<file path="src/rtl/fighter_pkg.sv">
// Shared types and constants for the stick-figure fighter motion controller:
// FSM states, key request encoding, action bit positions and default keymaps.
package fighter_pkg;

    typedef enum logic [3:0] {
        S_IDLE, S_WALK_L, S_WALK_R, S_KICK, S_PUNCH, S_JUMP, S_DODGE, S_KNOCK, S_FROZEN
    } state_t;

    typedef enum logic [2:0] {
        REQ_NONE, REQ_KICK, REQ_PUNCH, REQ_DODGE, REQ_JUMP, REQ_LEFT, REQ_RIGHT
    } req_t;

    // Bit positions of the one-hot action output
    localparam int A_STAND = 0, A_RIGHT = 1, A_LEFT  = 2, A_KICK = 3;
    localparam int A_FIGHT = 4, A_JUMP  = 5, A_DODGE = 6, A_BACK = 7;

    // Bit positions of the pressed-key vector
    localparam int K_LEFT = 0, K_RIGHT = 1, K_JUMP = 2, K_KICK = 3, K_PUNCH = 4, K_DODGE = 5;

    localparam logic [7:0] P1_KEY_LEFT  = 8'h04, P1_KEY_RIGHT = 8'h07, P1_KEY_JUMP  = 8'h1A;
    localparam logic [7:0] P1_KEY_KICK  = 8'h0D, P1_KEY_PUNCH = 8'h0E, P1_KEY_DODGE = 8'h16;
    localparam logic [7:0] P2_KEY_LEFT  = 8'h50, P2_KEY_RIGHT = 8'h4F, P2_KEY_JUMP  = 8'h52;
    localparam logic [7:0] P2_KEY_KICK  = 8'h59, P2_KEY_PUNCH = 8'h5A, P2_KEY_DODGE = 8'h62;

    function automatic logic [7:0] action_of(state_t s);
        logic [7:0] a;
        a = '0;
        case (s)
            S_WALK_L: a[A_LEFT]  = 1'b1;
            S_WALK_R: a[A_RIGHT] = 1'b1;
            S_KICK:   a[A_KICK]  = 1'b1;
            S_PUNCH:  a[A_FIGHT] = 1'b1;
            S_JUMP:   a[A_JUMP]  = 1'b1;
            S_DODGE:  a[A_DODGE] = 1'b1;
            S_KNOCK:  a[A_BACK]  = 1'b1;
            default:  a[A_STAND] = 1'b1;
        endcase
        return a;
    endfunction

endpackage

</file>
<file path="src/rtl/fighter_key_decode.sv">
// Scans the packed keycode slots for this player's six keys and priority-encodes
// them into a single request; also exposes left/right for jump steering.
module fighter_key_decode
    import fighter_pkg::*;
#(
    parameter int         N_KEYSLOTS = 4,
    parameter logic [7:0] KEY_LEFT   = P1_KEY_LEFT,
    parameter logic [7:0] KEY_RIGHT  = P1_KEY_RIGHT,
    parameter logic [7:0] KEY_JUMP   = P1_KEY_JUMP,
    parameter logic [7:0] KEY_KICK   = P1_KEY_KICK,
    parameter logic [7:0] KEY_PUNCH  = P1_KEY_PUNCH,
    parameter logic [7:0] KEY_DODGE  = P1_KEY_DODGE
) (
    input  logic [8*N_KEYSLOTS-1:0] keycodes,
    output req_t                    req,
    output logic [1:0]              steer
);

    logic [5:0] pressed;

    // NOTE: every always_comb output gets a default first so no latch is inferred.
    always_comb begin
        pressed = '0;
        for (int i = 0; i < N_KEYSLOTS; i++) begin
            if (keycodes[8*i +: 8] != 8'h00) begin
                pressed[K_LEFT]  |= (keycodes[8*i +: 8] == KEY_LEFT);
                pressed[K_RIGHT] |= (keycodes[8*i +: 8] == KEY_RIGHT);
                pressed[K_JUMP]  |= (keycodes[8*i +: 8] == KEY_JUMP);
                pressed[K_KICK]  |= (keycodes[8*i +: 8] == KEY_KICK);
                pressed[K_PUNCH] |= (keycodes[8*i +: 8] == KEY_PUNCH);
                pressed[K_DODGE] |= (keycodes[8*i +: 8] == KEY_DODGE);
            end
        end
    end

    always_comb begin
        req = REQ_NONE;
        if      (pressed[K_KICK])  req = REQ_KICK;
        else if (pressed[K_PUNCH]) req = REQ_PUNCH;
        else if (pressed[K_DODGE]) req = REQ_DODGE;
        else if (pressed[K_JUMP])  req = REQ_JUMP;
        else if (pressed[K_LEFT])  req = REQ_LEFT;
        else if (pressed[K_RIGHT]) req = REQ_RIGHT;
    end

    assign steer = {pressed[K_LEFT], pressed[K_RIGHT]};

endmodule

</file>
<file path="src/rtl/fighter_motion_ctrl.sv">
// Per-player action FSM with X/Y integration, jump gravity, wall clamping and
// opponent push-back; all outputs are registered on frame_clk.
module fighter_motion_ctrl
    import fighter_pkg::*;
#(
    parameter int         N_KEYSLOTS    = 4,
    parameter int         START_X       = 100,
    parameter int         GROUND_Y      = 300,
    parameter int         X_MIN         = 10,
    parameter int         X_MAX         = 559,
    parameter int         WALK_STEP     = 5,
    parameter int         PUSH_STEP     = 1,
    parameter int         KNOCK_STEP    = 8,
    parameter int         NEAR_X        = 40,
    parameter int         NEAR_Y        = 50,
    parameter int         JUMP_V        = 12,
    parameter int         GRAVITY       = 1,
    parameter int         ATTACK_FRAMES = 12,
    parameter int         DODGE_FRAMES  = 16,
    parameter int         KNOCK_FRAMES  = 10,
    parameter logic [7:0] KEY_LEFT      = P1_KEY_LEFT,
    parameter logic [7:0] KEY_RIGHT     = P1_KEY_RIGHT,
    parameter logic [7:0] KEY_JUMP      = P1_KEY_JUMP,
    parameter logic [7:0] KEY_KICK      = P1_KEY_KICK,
    parameter logic [7:0] KEY_PUNCH     = P1_KEY_PUNCH,
    parameter logic [7:0] KEY_DODGE     = P1_KEY_DODGE
) (
    input  logic                    frame_clk,
    input  logic                    Reset,
    input  logic [8*N_KEYSLOTS-1:0] keycodes,
    input  logic [9:0]              opp_x,
    input  logic [9:0]              opp_y,
    input  logic                    hit_in,
    input  logic                    hit_dir,
    input  logic                    game_over,
    output logic [9:0]              pos_x,
    output logic [9:0]              pos_y,
    output logic [7:0]              action,
    output logic                    attack_strobe,
    output logic                    busy
);

    localparam logic signed [11:0] X_LO    = 12'(X_MIN);
    localparam logic signed [11:0] X_HI    = 12'(X_MAX);
    localparam logic signed [11:0] Y_FLOOR = 12'(GROUND_Y);
    localparam logic signed [10:0] V_JUMP  = 11'(JUMP_V);
    localparam logic signed [10:0] V_GRAV  = 11'(GRAVITY);
    localparam logic signed [10:0] D_WALK  = 11'(WALK_STEP);
    localparam logic signed [10:0] D_PUSH  = 11'(PUSH_STEP);
    localparam logic signed [10:0] D_KNOCK = 11'(KNOCK_STEP);
    localparam logic [9:0]         NEAR_DX = 10'(NEAR_X);
    localparam logic [9:0]         NEAR_DY = 10'(NEAR_Y);
    localparam logic [9:0]         FLOOR_U = 10'(GROUND_Y);
    localparam logic [9:0]         START_U = 10'(START_X);

    req_t               req;
    logic [1:0]         steer;
    state_t             state, state_n;
    logic [7:0]         timer, timer_n;
    logic signed [10:0] vy, vy_n, vy_eff, dx;
    logic signed [11:0] x_sum, y_sum;
    logic [9:0]         pos_x_n, pos_y_n, dist_x, dist_y;
    logic               knock_dir, knock_dir_n, jump_entry, landed, frozen, near;

    fighter_key_decode #(
        .N_KEYSLOTS(N_KEYSLOTS), .KEY_LEFT(KEY_LEFT), .KEY_RIGHT(KEY_RIGHT), .KEY_JUMP(KEY_JUMP),
        .KEY_KICK(KEY_KICK), .KEY_PUNCH(KEY_PUNCH), .KEY_DODGE(KEY_DODGE)
    ) u_key_decode (
        .keycodes (keycodes),
        .req      (req),
        .steer    (steer)
    );

    assign dist_x = (opp_x > pos_x) ? opp_x - pos_x : pos_x - opp_x;
    assign dist_y = (opp_y > pos_y) ? opp_y - pos_y : pos_y - opp_y;
    assign near   = (dist_x <= NEAR_DX) && (dist_y <= NEAR_DY);

    always_comb begin
        state_n     = state;
        timer_n     = timer;
        knock_dir_n = knock_dir;
        jump_entry  = 1'b0;

        if (state == S_FROZEN || game_over) begin
            state_n = S_FROZEN;
            timer_n = '0;
        end else if (hit_in) begin
            state_n     = S_KNOCK;
            timer_n     = 8'(KNOCK_FRAMES);
            knock_dir_n = hit_dir;
        end else begin
            case (state)
                S_KICK, S_PUNCH, S_DODGE, S_KNOCK: begin
                    if (timer <= 8'd1) begin
                        state_n = S_IDLE;
                        timer_n = '0;
                    end else begin
                        timer_n = timer - 8'd1;
                    end
                end
                S_JUMP: ;  // exits on landing, resolved below
                default: begin
                    case (req)
                        REQ_KICK:  begin state_n = S_KICK;  timer_n = 8'(ATTACK_FRAMES); end
                        REQ_PUNCH: begin state_n = S_PUNCH; timer_n = 8'(ATTACK_FRAMES); end
                        REQ_DODGE: begin state_n = S_DODGE; timer_n = 8'(DODGE_FRAMES);  end
                        REQ_JUMP:  begin state_n = S_JUMP;  jump_entry = 1'b1;           end
                        REQ_LEFT:  state_n = S_WALK_L;
                        REQ_RIGHT: state_n = S_WALK_R;
                        default:   state_n = S_IDLE;
                    endcase
                end
            endcase
        end

        // Gravity runs whenever airborne, so a knockback mid-jump still falls.
        frozen  = (state_n == S_FROZEN);
        vy_eff  = jump_entry ? -V_JUMP : vy;
        y_sum   = $signed({2'b00, pos_y}) + $signed({vy_eff[10], vy_eff});
        landed  = 1'b0;
        pos_y_n = pos_y;
        vy_n    = vy;
        if (!frozen && (jump_entry || pos_y != FLOOR_U || vy != '0)) begin
            if (y_sum >= Y_FLOOR) begin
                pos_y_n = FLOOR_U;
                vy_n    = '0;
                landed  = 1'b1;
            end else begin
                pos_y_n = (y_sum < 0) ? 10'd0 : y_sum[9:0];
                vy_n    = vy_eff + V_GRAV;
            end
        end
        if (state_n == S_JUMP && landed)
            state_n = S_IDLE;

        // Motion belongs to the state being shown after this edge.
        case (state_n)
            S_WALK_L: dx = -D_WALK;
            S_WALK_R: dx = D_WALK;
            S_JUMP:   dx = steer[1] ? -D_WALK : (steer[0] ? D_WALK : 11'sd0);
            S_KNOCK:  dx = knock_dir_n ? D_KNOCK : -D_KNOCK;
            default:  dx = '0;
        endcase
        if (!frozen && near) begin
            if (opp_x > pos_x)      dx = -D_PUSH;
            else if (opp_x < pos_x) dx = D_PUSH;
        end

        x_sum   = $signed({2'b00, pos_x}) + $signed({dx[10], dx});
        pos_x_n = (x_sum < X_LO) ? X_LO[9:0] : (x_sum > X_HI) ? X_HI[9:0] : x_sum[9:0];
    end

    // NOTE: sequential state uses non-blocking assignments so every register
    // samples the pre-edge values regardless of statement order.
    always_ff @(posedge frame_clk or posedge Reset) begin
        if (Reset) begin
            state         <= S_IDLE;
            timer         <= '0;
            vy            <= '0;
            knock_dir     <= 1'b0;
            pos_x         <= START_U;
            pos_y         <= FLOOR_U;
            action        <= 8'h01;
            attack_strobe <= 1'b0;
            busy          <= 1'b0;
        end else begin
            state         <= state_n;
            timer         <= timer_n;
            vy            <= vy_n;
            knock_dir     <= knock_dir_n;
            pos_x         <= pos_x_n;
            pos_y         <= pos_y_n;
            action        <= action_of(state_n);
            attack_strobe <= (state_n == S_KICK || state_n == S_PUNCH) && (state_n != state);
            busy          <= state_n inside {S_KICK, S_PUNCH, S_DODGE, S_JUMP, S_KNOCK};
        end
    end

endmodule

</file>
<file path="config.mk">
export PLATFORM = asap7
export DESIGN_NAME = fighter_motion_ctrl
export DESIGN_NICKNAME = d
export VERILOG_FILES = /design/src/rtl/fighter_pkg.sv /design/src/rtl/fighter_key_decode.sv /design/src/rtl/fighter_motion_ctrl.sv
export SDC_FILE = /design/constraint.sdc
export NUM_CORES = 1
export LEC_CHECK = 0
export BUFFER_PORTS_ARGS = -buffer_cell BUFx2_ASAP7_75t_R
export CAP_MARGIN = 20
export CORE_UTILIZATION = 40
export CORNER = TC
export CTS_CLUSTER_DIAMETER = 40
export CTS_CLUSTER_SIZE = 25
export DETAILED_ROUTE_END_ITERATION = 10
export GPL_ROUTABILITY_DRIVEN = 0
export HOLD_SLACK_MARGIN = 3.0
export PLACE_DENSITY = 0.66
export SETUP_SLACK_MARGIN = 20.0
export SLEW_MARGIN = 10
export SYNTH_ARGS = -nofsm -noshare
export SYNTH_HDL_FRONTEND = slang
export SYNTH_SLANG_ARGS = --single-unit
</file>
<file path="constraint.sdc">
# times in ps, capacitances in fF
create_clock -name frame_clk -period 1103 [get_ports frame_clk]
set_clock_uncertainty 15 [all_clocks]
set_input_delay 165.45 -clock frame_clk [delete_from_list [all_inputs] [get_ports frame_clk]]
set_output_delay 165.45 -clock frame_clk [all_outputs]
set_load 5 [all_outputs]
</file>
==> results of run 1 <==
## path summary, 6_finish.rpt
kind | from | to | slack [ps] | depth (start not counted)
worst max-delay path | keycodes[21] | pos_x[2]$_DFF_PP1_ | 60 | 31
worst min-delay path | vy[10]$_DFFE_PP0P_ | vy[10]$_DFFE_PP0P_ | 56 | 1
worst max register to register | state[1]$_DFF_PP0_ | pos_x[2]$_DFF_PP1_ | 114 | 29
worst min register to register | vy[10]$_DFFE_PP0P_ | vy[10]$_DFFE_PP0P_ | 56 | 1
max in group asynchronous | Reset | pos_y[2]$_DFFE_PP1P_ | 841 | 3
min in group asynchronous | Reset | action[6]$_DFF_PP0_ | 126 | 3
## per-stage QoR
step | power (W) | setup slack (ps) | setup TNS, ps
finish | 0.0000977 | 60.2 | 0
global route | 0.000102 | 33.4 | 0
CTS | 0.0000988 | 66.2 | 0
detailed placement | 0.0000687 | -0.377 | -0.427
global placement | 0.0000686 | 9.78 | 0
floorplan | 0.0000618 | -31.0 | -241
## critical path, delay by kind of cell
family                   cells  cell delay (ps)
AND/OR/NAND/NOR             15              450
AO/OA/AOI/OAI               12              354
buffers and inverters        2               28
adder cells (fa/ha/maj)      2               81
## power breakdown
| part | total [W] | switching (W) | internal [W] |
|---|---|---|---|
| Sequential | 0.0000349 | 0 | 0.0000349 |
| Combinational | 0.0000326 | 0.0000170 | 0.0000156 |
| Clock | 0.0000302 | 0.0000201 | 0.0000101 |
## sequential cells by signal, summed over array words and instances (netlist names)
register / count
knock_dir: 1
busy: 1
vy: 11
state: 4
timer: 8
attack_strobe: 1
pos_x: 10
action: 8
pos_y: 9
## layer usage
metal	GRT usage, %	wire, microns
M6	0	0
M3	16.3	1150
M2	19.2	925
M7	0	0
M4	1.80	196
M5	1.76	59
## cells in the mapped netlist (all sizes together), types with 2 or more instances
master,count,area share (%)
AOI21,15,1.6
AO32,7,0.77
NOR2,44,3.6
MAJ,17,2.1
AOI211,9,1.5
NAND2,66,5.4
XNOR2,44,6.6
OR3,30,2.4
AO33,2,0.27
AND5,7,0.76
OR4,25,2.4
NOR3,6,0.89
AO211,9,1.9
OA211,27,2.9
AO21,63,5.1
XOR2,27,4.0
OA31,8,1.6
AOI221,2,0.38
AOI22,5,0.68
OA21,53,5.0
OA22,4,0.54
AND3,33,2.7
OR5,17,1.8
OAI22,6,0.81
DFFASRHQN,53,19
AND2,69,5.6
BUF,54,4.1
NAND3,5,0.74
INV,95,3.9
AO221,10,1.4
FA,3,0.57
OR2,30,2.4
AO22,13,1.6
OAI21,21,2.3
AND4,26,2.5
## area by class of cell
type	count	area, sq um	share of cell area (%)
inverter	95	4.20	3.57
tap	120	3.50	2.97
clock inverter	2	0.175	0.149
clock buffer	6	0.583	0.495
timing repair buffer	103	7.77	6.60
sequential	53	20.1	17.1
multi-input combinational	705	79.0	67.1
tie	54	2.36	2.01
## logic make-up after synthesis
logic type / after synthesis
AOI/OAI and AO/OA: 256
xor gates and xnor gates: 71
adders and majority gates: 20
buffers and inverters: 149
DFF: 53
other: 2
and+or+nand+nor: 358
==> summary.txt, run 1 <==
die area: 339 sq um
IO Count: 87
minimum clock period: 1043 ps
Adder-Cell Fraction of Synth Area: 2.64%
Synth Flop Type: DFFASRHQNx1
drt pass-1 iters: 4
most frequent cells in the layout: 92 x INVx1, 86 x BUFx2, 69 x AND2x2, 64 x NAND2x1, 63 x AO21x1
worst-margin pin slew: 202 ps
Core ar.: 265 sq um
RSZ-0062 raised after global routing: false
vias in the first global route: 7691
CP peak stage delay: 50 ps
Worst setup EP type: flip-flop
Fin Hold WS: 55.7 ps
most common cell after layout, fill and taps aside: INVx1
Hold Fails Final Rpt: 0
Final Util: 44.4%
Post-CTS Hold Fix Bufs: 0
Worst-Skew Late Latency: 64 ps
Setup CP Type: in -> reg
num rows: 60
global-route wire length before repair: 3.69 mm
compound-gate portion of the synthesized area: 28.8%
Initial Util: 40.7%
# resized after CTS: 0
fraction of registers with async set or reset after synthesis: 100%
simple-gate portion of the synthesized area: 31.3%
placed insts: 1130
largest family of logic cells by synthesized area: simple AND/OR/NAND/NOR gates
Clk pin slew, worst setup/hold paths: 33 ps
Pwr per Cell Area: 830 nW/um^2
CTS tree: built
grt ovf: 0
post-DP HPWL: 1.86 mm
placed instance area: 117 sq um
Ys Warns: 1
xor-xnor portion of the synthesized cell area: 10.6%
pins over their slew limit: 0
maximum vdd ir drop: 0.424 mV
routed len/inst: 2.05 microns
Critical-path top delay cell: OR5x1
CTS buffer count: 5
outcome: completed
final worst-path cycle share: 94.5%
maximum clock path buffer count: 2
Worst Path Max Fanout: 8
die height: 18.4 microns
Cell variety after synth: 48
GRT Resource Usage Total: 8.04%
share of cells above drive strength 1: 40.3%
clk sink count: 53
post-synthesis area per instance: 0.119 sq um
relative slew slack: 36.8%
post-route cell area: 118 sq um
# fillers: 1423
Vias/cell: 7.53
Die W: 18.4 microns
largest net degree at the start of global routing: 54
Pleak: 111 nW
Port-buffer cells: 85
Final nets: 1077
Setup Buffers After CTS: 0
Data required, critical path: 1145 ps
DRT iter0 DRCs: 213
final setup violation count: 0
DR DRC count: 0
Syn Inst Count: 909
hold crit path type: reg -> reg
Critical Path Start Type: input pin
max-cap violations: 0
CTS root buf: BUFx4
flops & latches, synth: 53
via total after detailed routing: 8567
CP Data Arrival Time: 1085 ps
n_diodes: 0
Total Wirelength: 2.33 mm
highest clock rate: 0.959 GHz
CTS H-tree depth: 2
Routed Antenna Nets: 0
Post-Syn Area: 108 sq um
register area share after synthesis: 18.6%
P&R area growth vs syn: 9.21%
Post-Layout Cell Count: 1138
(Power assumes the default switching activity.)
==> run 2, diff against run 1 <==
--- a/config.mk
+++ b/config.mk
@@ -7,6 +7,7 @@
 export LEC_CHECK = 0
 export BUFFER_PORTS_ARGS = -buffer_cell BUFx2_ASAP7_75t_R
 export CAP_MARGIN = 20
+export CORE_MARGIN = 1.5
 export CORE_UTILIZATION = 40
 export CORNER = TC
 export CTS_CLUSTER_DIAMETER = 40
@@ -14,9 +15,9 @@
 export DETAILED_ROUTE_END_ITERATION = 10
 export GPL_ROUTABILITY_DRIVEN = 0
 export HOLD_SLACK_MARGIN = 3.0
+export MAX_ROUTING_LAYER = M5
 export PLACE_DENSITY = 0.66
 export SETUP_SLACK_MARGIN = 20.0
-export SLEW_MARGIN = 10
 export SYNTH_ARGS = -nofsm -noshare
 export SYNTH_HDL_FRONTEND = slang
 export SYNTH_SLANG_ARGS = --single-unit
==> summary.txt, run 2 (synthesis gave the netlist of run 1 again) <==
Critical Path Start Type: input pin
CP peak stage delay: 50 ps (about the same)
final worst-path cycle share: 94.5% (about the same)
Largest regs: vy (11), pos_x (10), pos_y (9)
sequential share of power: 35.9% (+0.2 points)
die height: 19.4 microns (+5.4%)
# resized after CTS: 0 (unchanged)
num rows: 60 (unchanged)
outcome: completed
maximum clock path buffer count: 2 (unchanged)
CTS buffer count: 5 (unchanged)
CTS tree: built
Critical-path top delay cell: OR5x1
Worst-Skew Late Latency: 62 ps (-2 ps)
routed len/inst: 2.08 microns (+1.5%)
max-cap violations: 0 (unchanged)
Post-CTS Hold Fix Bufs: 0 (unchanged)
global-route wire length before repair: 3.78 mm (+2.6%)
maximum vdd ir drop: 0.419 mV (-1.2%)
drt pass-1 iters: 4 (unchanged)
final setup violation count: 0 (unchanged)
Routed Antenna Nets: 0 (unchanged)
Sw Share: 36.0% (-1.9 points)
Largest Register: vy
pins over their slew limit: 0 (unchanged)
highest clock rate: 0.960 GHz (about the same)
setup TNS: 0 ps (unchanged)
clk sink count: 53 (unchanged)
CTS root buf: BUFx4
NetSw: 0.0000350 W (-5.4%)
P&R area growth vs syn: 9.31% (about the same)
Clk pin slew, worst setup/hold paths: 30 ps (-3 ps)
most frequent cells in the layout: 92 x INVx1, 85 x BUFx2, 69 x AND2x2, 64 x NAND2x1, 63 x AO21x1
most common cell after layout, fill and taps aside: INVx1
die area: 377 sq um (+11%)
Core ar.: 265 sq um (unchanged)
Total Wirelength: 2.36 mm (+1.5%)
GRT Resource Usage Total: 9.53% (+1.5 points)
Data required, critical path: 1145 ps (about the same)
minimum clock period: 1042 ps (-0.765 ps)
Die W: 19.4 microns (+5.4%)
Port-buffer cells: 85 (unchanged)
vias in the first global route: 7660 (-0.40%)
relative slew slack: 40.7% (+3.9 points)
Pleak: 111 nW (+0.24%)
clock power share: 30.7% (-0.2 points)
hold crit path type: reg -> reg
grt ovf: 0 (unchanged)
Pint: 0.0000623 W (+2.8%)
CP Data Arrival Time: 1084 ps (about the same)
Final nets: 1078 (+0.093%)
worst-margin pin slew: 190 ps (-12.5 ps)
Worst setup EP type: flip-flop
Vias/cell: 7.50 (-0.40%)
DR DRC count: 0 (unchanged)
Setup Buffers After CTS: 0 (unchanged)
n_diodes: 0 (unchanged)
via total after detailed routing: 8533 (-0.40%)
Initial Util: 40.7% (unchanged)
max reg flops: 11 (unchanged)
# fillers: 1456 (+2.3%)
IO Count: 87 (unchanged)
Worst Path Max Fanout: 8 (unchanged)
part of the power in combinational logic: 33.5% (about the same)
Setup CP Type: in -> reg
Hold Fails Final Rpt: 0 (unchanged)
DRT iter0 DRCs: 285 (+34%)
CTS H-tree depth: 2 (unchanged)
RSZ-0062 raised after global routing: false
PnR Total Power: 0.0000974 W (-0.29%)
largest net degree at the start of global routing: 54 (unchanged)
post-DP HPWL: 1.90 mm (+2.1%)
share of cells above drive strength 1: 40.3% (unchanged)
Pwr per Cell Area: 827 nW/um^2 (-0.38%)
## run 2: layout make-up
cell class / count / area [sq um] / share of cell area (%)
Timing Repair Buffer: 104 / 7.86 / 6.67
Clock inverter: 1 / 0.0875 / 0.0742
Clock buffer: 6 / 0.685 / 0.582
Tie cell: 54 / 2.36 / 2.00
Tap cell: 120 / 3.50 / 2.97
Inverter: 95 / 4.20 / 3.56
Multi-Input combinational cell: 705 / 79.0 / 67.1
Sequential cell: 53 / 20.1 / 17.1
## run 2: layer usage
metal / vias to the layer above / GRT usage (%) / wire length, microns
M7: - / - / 0
M6: 0 / - / 0
M5: 0 / 1.43 / 52
M4: 40 / 1.64 / 188
M3: 383 / 14.6 / 1170
M2: 4731 / 17.8 / 954
M1: 3379 / - / -
## run 2: critical path, delay by kind of cell
family	cells	cell delay [ps]
AOI/OAI and AO/OA	12	354
buffers and inverters	2	28
adders and majority gates	2	81
and+or+nand+nor	15	449
## run 2: power by group through the flow
stage               clock network [W]  registers, W  logic (W)
finish                      0.0000299     0.0000349  0.0000326
global route                0.0000321     0.0000349  0.0000342
CTS                         0.0000307     0.0000349  0.0000326
detailed placement                  0     0.0000362  0.0000325
global placement                    0     0.0000362  0.0000324
floorplan                           0     0.0000362  0.0000256
## run 2: final timing paths
path                       cells after the start                    to  slack [ps]               start
setup reg to reg                              29    pos_x[2]$_DFF_PP1_         115  state[1]$_DFF_PP0_
hold / removal                                 1    vy[10]$_DFFE_PP0P_          54  vy[10]$_DFFE_PP0P_
min in group asynchronous                      3   action[6]$_DFF_PP0_         135               Reset
max in group asynchronous                      3  pos_y[3]$_DFFE_PP1P_         846               Reset
setup / recovery                              31    pos_x[2]$_DFF_PP1_          61        keycodes[21]
hold reg to reg                                1    vy[10]$_DFFE_PP0P_          54  vy[10]$_DFFE_PP0P_
## run 2: stage by stage
stage               hold slack, ps  utilization, %  setup WS (ps)  cell area, sq um  instances
global route                  56.6            44.4           31.4               118       1138
finish                        54.0            44.4           61.0               118       1138
floorplan                     50.8               -          -31.0               110        961
detailed placement            54.9            44.2          -1.35               117       1131
global placement              54.4            44.2           11.9               117       1131
CTS                           53.7            44.4           66.4               118       1138
